[src/rtl/halfband_mac_scheduler.sv]
// -----------------------------------------------------------------------------
// halfband_mac_scheduler
//
// Control and data-staging block for a 2:1 halfband decimator that shares one
// external multiply-accumulator. Samples arrive in pairs. The even sample of
// each pair feeds the phase-0 tap history. The odd sample feeds the centre-tap
// delay line. Once a pair is complete, the block issues NUM_TAPS+1 product
// terms to the MAC. It then rounds and saturates the accumulated result and
// presents it on a backpressured output.
//
// Ports
//   clk          sole clock, rising edge
//   reset        asynchronous, active-low reset
//   valid_in     input sample valid
//   data_in      signed input sample
//   in_ready     sample accepted this cycle (IDLE only)
//   valid_out    decimated output valid
//   data_out     signed decimated output, held until out_ready
//   out_ready    downstream accepts the output
//   cfg_we       coefficient write strobe
//   cfg_addr     0..NUM_TAPS-1 = phase-0 coefficients, NUM_TAPS = centre
//   cfg_data     coefficient value (Q1.15)
//   cfg_ready    coefficient writes accepted (IDLE only)
//   mac_start    a product term is presented
//   mac_first    clear the accumulator before this term
//   mac_last     final term of this output
//   mac_a        sample operand
//   mac_b        coefficient operand
//   mac_ready    MAC accepts the presented term
//   mac_valid    one-cycle pulse: accumulation complete
//   mac_result   signed accumulated sum
// -----------------------------------------------------------------------------
module halfband_mac_scheduler #(
    parameter int SAMPLE_WIDTH = 6,
    parameter int COEF_WIDTH   = 16,
    parameter int NUM_TAPS     = 8,
    parameter int CENTER_DELAY = NUM_TAPS / 2,
    parameter int ACC_WIDTH    = 32,
    parameter int OUT_SHIFT    = 15,
    localparam int ADDR_WIDTH  = $clog2(NUM_TAPS + 1)
) (
    input  logic                    clk,
    input  logic                    reset,
    input  logic                    valid_in,
    input  logic [SAMPLE_WIDTH-1:0] data_in,
    output logic                    in_ready,
    output logic                    valid_out,
    output logic [SAMPLE_WIDTH-1:0] data_out,
    input  logic                    out_ready,
    input  logic                    cfg_we,
    input  logic [ADDR_WIDTH-1:0]   cfg_addr,
    input  logic [COEF_WIDTH-1:0]   cfg_data,
    output logic                    cfg_ready,
    output logic                    mac_start,
    output logic                    mac_first,
    output logic                    mac_last,
    output logic [SAMPLE_WIDTH-1:0] mac_a,
    output logic [COEF_WIDTH-1:0]   mac_b,
    input  logic                    mac_ready,
    input  logic                    mac_valid,
    input  logic [ACC_WIDTH-1:0]    mac_result
);

    localparam int TAP_IDX_W = (NUM_TAPS > 1) ? $clog2(NUM_TAPS) : 1;
    localparam logic [ADDR_WIDTH-1:0] LAST_TERM = ADDR_WIDTH'(NUM_TAPS);

    // Rounding offset and saturation bounds, all at ACC_WIDTH+1 bits so the
    // rounding add can never wrap.
    localparam logic signed [ACC_WIDTH:0] ROUND_C =
        (ACC_WIDTH + 1)'(1'b1) << (OUT_SHIFT - 1);
    localparam logic signed [ACC_WIDTH:0] SAT_MAX =
        ((ACC_WIDTH + 1)'(1'b1) << (SAMPLE_WIDTH - 1)) - (ACC_WIDTH + 1)'(1'b1);
    localparam logic signed [ACC_WIDTH:0] SAT_MIN = ~SAT_MAX;

    typedef enum logic [1:0] {
        ST_IDLE   = 2'd0,
        ST_ISSUE  = 2'd1,
        ST_WAIT   = 2'd2,
        ST_OUTPUT = 2'd3
    } state_t;

    // Round half-up with an arithmetic shift, then clamp into the sample range.
    function automatic logic [SAMPLE_WIDTH-1:0] round_sat(input logic [ACC_WIDTH-1:0] acc);
        logic signed [ACC_WIDTH:0] wide;
        logic signed [ACC_WIDTH:0] shifted;
        logic [SAMPLE_WIDTH-1:0]   res;
        wide    = $signed({acc[ACC_WIDTH-1], acc}) + ROUND_C;
        shifted = wide >>> OUT_SHIFT;
        if (shifted > SAT_MAX) begin
            res = SAT_MAX[SAMPLE_WIDTH-1:0];
        end else if (shifted < SAT_MIN) begin
            res = SAT_MIN[SAMPLE_WIDTH-1:0];
        end else begin
            res = shifted[SAMPLE_WIDTH-1:0];
        end
        return res;
    endfunction

    // State registers
    state_t                  state_q,    state_d;
    logic                    phase_q,    phase_d;
    logic [ADDR_WIDTH-1:0]   term_q,     term_d;
    logic [SAMPLE_WIDTH-1:0] hist_q     [NUM_TAPS];
    logic [SAMPLE_WIDTH-1:0] hist_d     [NUM_TAPS];
    logic [SAMPLE_WIDTH-1:0] ctr_q      [CENTER_DELAY+1];
    logic [SAMPLE_WIDTH-1:0] ctr_d      [CENTER_DELAY+1];
    logic [COEF_WIDTH-1:0]   coef_q     [NUM_TAPS];
    logic [COEF_WIDTH-1:0]   coef_d     [NUM_TAPS];
    logic [COEF_WIDTH-1:0]   coef_ctr_q, coef_ctr_d;

    // Registered outputs
    logic                    in_ready_q,  in_ready_d;
    logic                    cfg_ready_q, cfg_ready_d;
    logic                    valid_out_q, valid_out_d;
    logic [SAMPLE_WIDTH-1:0] data_out_q,  data_out_d;
    logic                    mac_start_q, mac_start_d;
    logic                    mac_first_q, mac_first_d;
    logic                    mac_last_q,  mac_last_d;
    logic [SAMPLE_WIDTH-1:0] mac_a_q,     mac_a_d;
    logic [COEF_WIDTH-1:0]   mac_b_q,     mac_b_d;

    logic in_xfer_s;
    logic cfg_xfer_s;
    logic mac_xfer_s;

    assign in_xfer_s  = valid_in && in_ready_q;
    assign cfg_xfer_s = cfg_we && cfg_ready_q;
    assign mac_xfer_s = mac_start_q && mac_ready;

    // Next-state logic: sample staging, config writes, term sequencing, output.
    always_comb begin
        state_d     = state_q;
        phase_d     = phase_q;
        term_d      = term_q;
        hist_d      = hist_q;
        ctr_d       = ctr_q;
        coef_d      = coef_q;
        coef_ctr_d  = coef_ctr_q;
        valid_out_d = valid_out_q;
        data_out_d  = data_out_q;

        case (state_q)
            ST_IDLE: begin
                if (in_xfer_s) begin
                    if (!phase_q) begin
                        for (int k = NUM_TAPS - 1; k > 0; k--) begin
                            hist_d[k] = hist_q[k-1];
                        end
                        hist_d[0] = data_in;
                    end else begin
                        for (int k = CENTER_DELAY; k > 0; k--) begin
                            ctr_d[k] = ctr_q[k-1];
                        end
                        ctr_d[0] = data_in;
                        // The pair is complete, so start issuing terms.
                        state_d  = ST_ISSUE;
                        term_d   = '0;
                    end
                    phase_d = ~phase_q;
                end else begin
                    phase_d = phase_q;
                end

                // An out-of-range address is dropped rather than aliased.
                if (cfg_xfer_s) begin
                    if (cfg_addr < LAST_TERM) begin
                        coef_d[cfg_addr[TAP_IDX_W-1:0]] = cfg_data;
                    end else if (cfg_addr == LAST_TERM) begin
                        coef_ctr_d = cfg_data;
                    end else begin
                        coef_ctr_d = coef_ctr_q;
                    end
                end else begin
                    coef_ctr_d = coef_ctr_q;
                end
            end

            ST_ISSUE: begin
                if (mac_xfer_s) begin
                    if (term_q == LAST_TERM) begin
                        state_d = ST_WAIT;
                        term_d  = '0;
                    end else begin
                        term_d  = term_q + ADDR_WIDTH'(1'b1);
                    end
                end else begin
                    term_d = term_q;
                end
            end

            ST_WAIT: begin
                if (mac_valid) begin
                    data_out_d  = round_sat(mac_result);
                    valid_out_d = 1'b1;
                    state_d     = ST_OUTPUT;
                end else begin
                    state_d = ST_WAIT;
                end
            end

            ST_OUTPUT: begin
                if (out_ready) begin
                    valid_out_d = 1'b0;
                    state_d     = ST_IDLE;
                end else begin
                    valid_out_d = 1'b1;
                end
            end

            default: begin
                state_d = ST_IDLE;
            end
        endcase
    end

    // Output next-state. MAC operands come from next-state storage, so a term
    // is valid in the first ISSUE cycle even with a zero centre delay.
    always_comb begin
        in_ready_d  = (state_d == ST_IDLE);
        cfg_ready_d = (state_d == ST_IDLE);
        mac_start_d = (state_d == ST_ISSUE);
        mac_first_d = 1'b0;
        mac_last_d  = 1'b0;
        mac_a_d     = '0;
        mac_b_d     = '0;
        if (mac_start_d) begin
            mac_first_d = (term_d == '0);
            if (term_d < LAST_TERM) begin
                mac_a_d = hist_d[term_d[TAP_IDX_W-1:0]];
                mac_b_d = coef_d[term_d[TAP_IDX_W-1:0]];
            end else begin
                mac_a_d    = ctr_d[CENTER_DELAY];
                mac_b_d    = coef_ctr_d;
                mac_last_d = 1'b1;
            end
        end else begin
            mac_first_d = 1'b0;
        end
    end

    // State and output registers with asynchronous clear.
    always_ff @(posedge clk or negedge reset) begin
        if (!reset) begin
            state_q     <= ST_IDLE;
            phase_q     <= 1'b0;
            term_q      <= '0;
            for (int k = 0; k < NUM_TAPS; k++) begin
                hist_q[k] <= '0;
                coef_q[k] <= '0;
            end
            for (int k = 0; k <= CENTER_DELAY; k++) begin
                ctr_q[k] <= '0;
            end
            coef_ctr_q  <= '0;
            in_ready_q  <= 1'b1;
            cfg_ready_q <= 1'b1;
            valid_out_q <= 1'b0;
            data_out_q  <= '0;
            mac_start_q <= 1'b0;
            mac_first_q <= 1'b0;
            mac_last_q  <= 1'b0;
            mac_a_q     <= '0;
            mac_b_q     <= '0;
        end else begin
            state_q     <= state_d;
            phase_q     <= phase_d;
            term_q      <= term_d;
            hist_q      <= hist_d;
            ctr_q       <= ctr_d;
            coef_q      <= coef_d;
            coef_ctr_q  <= coef_ctr_d;
            in_ready_q  <= in_ready_d;
            cfg_ready_q <= cfg_ready_d;
            valid_out_q <= valid_out_d;
            data_out_q  <= data_out_d;
            mac_start_q <= mac_start_d;
            mac_first_q <= mac_first_d;
            mac_last_q  <= mac_last_d;
            mac_a_q     <= mac_a_d;
            mac_b_q     <= mac_b_d;
        end
    end

    assign in_ready  = in_ready_q;
    assign cfg_ready = cfg_ready_q;
    assign valid_out = valid_out_q;
    assign data_out  = data_out_q;
    assign mac_start = mac_start_q;
    assign mac_first = mac_first_q;
    assign mac_last  = mac_last_q;
    assign mac_a     = mac_a_q;
    assign mac_b     = mac_b_q;

endmodule

[config.mk]
export PLATFORM = ihp-sg13g2
export DESIGN_NAME = halfband_mac_scheduler
export DESIGN_NICKNAME = d
export VERILOG_FILES = /design/src/rtl/halfband_mac_scheduler.sv
export SDC_FILE = /design/constraint.sdc
export NUM_CORES = 1
export LEC_CHECK = 0
export BUFFER_PORTS_ARGS = -buffer_cell sg13g2_buf_2
export CAP_MARGIN = 40
export CORE_MARGIN = 20
export CORE_UTILIZATION = 61
export CTS_BUF_LIST = sg13g2_buf_4
export CTS_CLUSTER_SIZE = 6
export DETAILED_ROUTE_END_ITERATION = 12
export HOLD_SLACK_MARGIN = 0.15
export PLACE_DENSITY = 0.84
export SKIP_LAST_GASP = 1
export SLEW_MARGIN = 20
export SYNTH_ARGS = -nofsm -noshare
export SYNTH_HDL_FRONTEND = slang
export SYNTH_SLANG_ARGS = --single-unit
[constraint.sdc]
create_clock -name clk -period 1.9 [get_ports clk]
set_input_delay 0.285 -clock clk [delete_from_list [all_inputs] [get_ports clk]]
set_output_delay 0.285 -clock clk [all_outputs]
set_load 0.02 [all_outputs]
==> flow_metrics.py <==
metrics = {
    "drt": {
        "viasPerCell": 6.814,
        "avgRoutedWirePerCell_um": 31.96,
        "drt_iter0_drc": 519,
        "first_pass_iters": 5,
        "drc": 0,
        "ant_nets": 0,
        "drt-total-wl_um": 41550,
        "vias": 8858,
    },
    "placement": {
        "dp.final_hpwl_um": 30910,
        "gp_congestion": 0.5277,
        "dp_slack_ns": -0.03079,
        "portBuffers": 84,
    },
    "critical_path": {
        "required_ns": 2.15,
        "cp_slowest_stage_delay_ns": 0.24,
        "critical_path_class": "reg -> reg",
        "cp-end-kind": "register",
        "cpMaxStageDelayCell": "dfrbpq_1",
        "arrival_ns": 2.10,
        "r2r_slack_ns": 0.05,
        "cp_cell_sequence": "or2_1 > nor3_2 > nand3_1 > buf_4 > buf_1 > mux2_1 > mux2_1 > a221oi_1 > a221oi_1",
        "critPathMaxFanout": 8,
        "crit_path_start_kind": "register",
    },
    "global_routing": {
        "grt_pass1_vias": 9174,
        "gr-total-overflow": 0,
        "metal2_usage": 0.2477,
        "busiest_layer": "Metal2",
        "grt_pass1_wl_um": 63460,
        "grt_util_all_layers": 0.09845,
        "grt_max_degree": 9,
        "antenna_found_initial": 0,
        "grtUsagemetal4": 0.0008010,
        "use_metal3": 0.1553,
    },
    "sta": {
        "skew_ns": 0.01515,
        "timing.fmax_ghz": 0.5394,
        "max_slew_margin": 0.8607,
        "slew_violations": 0,
        "tightest_slew_ns": 0.3492,
        "drv_fanout": 0,
        "setup_viol": 0,
        "rsz0062_at_grt": "true",
        "fin_crit_sh": 0.9757,
        "setup_slack_ns": 0.04610,
        "fin_crit_ns": 1.854,
        "hold_viol_final": 0,
    },
    "die": {
        "fp.dieW_um": 233.5,
        "rows": 50,
        "coreArea_sq_mm": 0.03647,
        "die_area_sq_mm": 0.05452,
        "start_util": 0.6262,
        "boundaryPins": 99,
        "taps": 0,
        "fp.dieH_um": 233.5,
    },
    "status": {
        "outcome": "finished clean",
    },
    "clocking": {
        "htreeDepth": 3,
        "clockRootBuffer": "buf_4",
        "clk_latency_ns": 0.39,
        "clk_pin_slew_ns": 0.04,
        "cts.sinks": 262,
        "cts_buffer_depth": 3,
        "cts_tree": "done",
        "cts_inserted_buffers": 55,
    },
    "yosys": {
        "synth.largest_area_cell": "dfrbpq_1",
        "synth.distinct_cells": 34,
        "yosys_warnings": 1,
        "yosysMostFrequentCell": "mux2_1",
        "yosys.area.top_type_share": 0.5620,
        "synth.top_cells.by_count": "mux2_1 (263), dfrbpq_1 (262), nand3b_1 (81)",
        "ys.flop_type": "dfrbpq_1",
        "avgSynthCellArea_sq_um": 22.26,
        "synth_fp_nets": 1091,
        "syn-cell-area_sq_mm": 0.02284,
        "ys_ff_latch": 262,
        "netlist_instances": 1026,
        "yosysSeqAreaShare": 0.5620,
        "synth_area_leaders": "dfrbpq_1 (56%), mux2_1 (21%), nand3b_1 (4.5%)",
    },
    "cells_and_area": {
        "num_antenna_cells": 0,
        "area_delta_synth_final_pct": 12.51,
        "fillerInstances": 1489,
        "drive_gt1_frac": 0.1608,
        "num-nets-final": 1352,
        "post-route-util": 0.7046,
    },
    "pwr": {
        "clkPwrFrac": 0.142,
        "switchingPower_w": 0.004021,
        "power.share.switching": 0.2413,
        "p_int_w": 0.01264,
        "p_per_area_mw_per_mm2": 648.5,
        "pwr-share-seq": 0.574,
        "p_leak_nw": 860.4,
        "peakVddDrop_mv": 7.217,
        "combPwrFrac": 0.284,
    },
    "hold_path": {
        "worstHoldPathType": "in -> reg",
    },
    "flow_run": {
        "cap_violations": 0,
    },
}
==> cells by family after synthesis <==
family,share of synthesized area
flip-flops,0.5620
multiplexers,0.2106
XOR/XNOR,0.004449
buffers and inverters,0.05339
AO/OA/AOI/OAI,0.05113
AND/OR/NAND/NOR,0.1184
==> critical path, delay by kind of cell (launching register included) <==
family / cells / cell delay [ns]
AOI/OAI and AO/OA: 2 / 0.37
buffers and inverters: 2 / 0.26
DFF: 1 / 0.24
muxes: 2 / 0.29
and+or+nand+nor: 3 / 0.54
==> routing by layer <==
layer,up-vias,routed length [um]
Metal1,4436,-
Metal2,4136,21840
Metal3,276,18080
Metal4,10,1546
Metal5,-,84
==> cell usage in the layout, fill, tap and decap left out, drive strengths merged <==
cell         count
nand2b          32
dlygate4sd3     31
nand4           40
nor4             3
nand3           10
a21oi           31
nor3             9
xor2             3
mux4             1
nand2           15
nor2            11
a22oi           20
xnor2            4
dfrbpq         262
a221oi          35
inv             50
a21o             7
nor2b            3
or2              3
mux2           263
and4             6
and2            37
o21ai            8
buf            332
and3             2
nand3b          81
or3              1
==> what timing repair did <==
action / 4_1_cts / 5_1_grt
hold endpoints to repair: 73 / 0
hold buffers: 31 / 0
pin swaps: 0 / 5
gates resized for setup: 0 / 9
endpoints found under the setup margin: 1 / 22
setup buffers: 2 / 5
==> state kept, by name (all words and copies together), names as in the netlist <==
name	flops
mac_last	1
mac_first	1
phase_q	1
mac_a	6
mac_b	16
state_q	2
mac_start	1
coef_q	128
coef_ctr_q	16
valid_out	1
cfg_ready	1
hist_q	48
term_q	4
data_out	6
ctr_q	30
==> power by group through the flow <==
stage | clock network (W) | logic (W) | registers (W)
2_1_floorplan | 0 | 0.00319 | 0.00961
3_3_place_gp | 0 | 0.00445 | 0.00961
3_5_place_dp | 0 | 0.00455 | 0.00965
4_1_cts | 0.00238 | 0.00463 | 0.00956
5_1_grt | 0.00259 | 0.00510 | 0.00963
6_report | 0.00236 | 0.00474 | 0.00956
==> final cells by class <==
class / count / area, sq um / area share
sequential: 262 / 12840 / 0.4995
multi-input combinational: 625 / 8811 / 0.3429
timing repair buffer: 306 / 2943 / 0.1145
clock buffer: 57 / 827.4 / 0.03220
inverter: 37 / 206.8 / 0.008050
clock inverter: 13 / 72.58 / 0.002824
==> path summary, 6_finish.rpt <==
check / start / end / cells past startpoint
min in group asynchronous: reset / coef_q[124] / 2
min reg2reg: data_out[0] / data_out[0] / 2
max: state_q[0] / mac_b[14] / 9
max in group asynchronous: reset / coef_q[84] / 4
max reg2reg: state_q[0] / mac_b[14] / 9
min: valid_in / phase_q / 4
==> per-stage QoR <==
step                area [sq um]  total power, W    TNS [ns]  hold WS [ns]  cells
floorplan                  22840         0.01280           0        0.2884   1026
global placement           24160         0.01406  -0.0008205        0.2731   1192
detailed placement         24160         0.01419    -0.06602        0.2860   1192
CTS                        25580         0.01656           0        0.1744   1295
global route               25700         0.01732    -0.08924        0.1543   1300
finish                     25700         0.01666           0        0.1956   1300
Power figures use the tool's default switching activity.
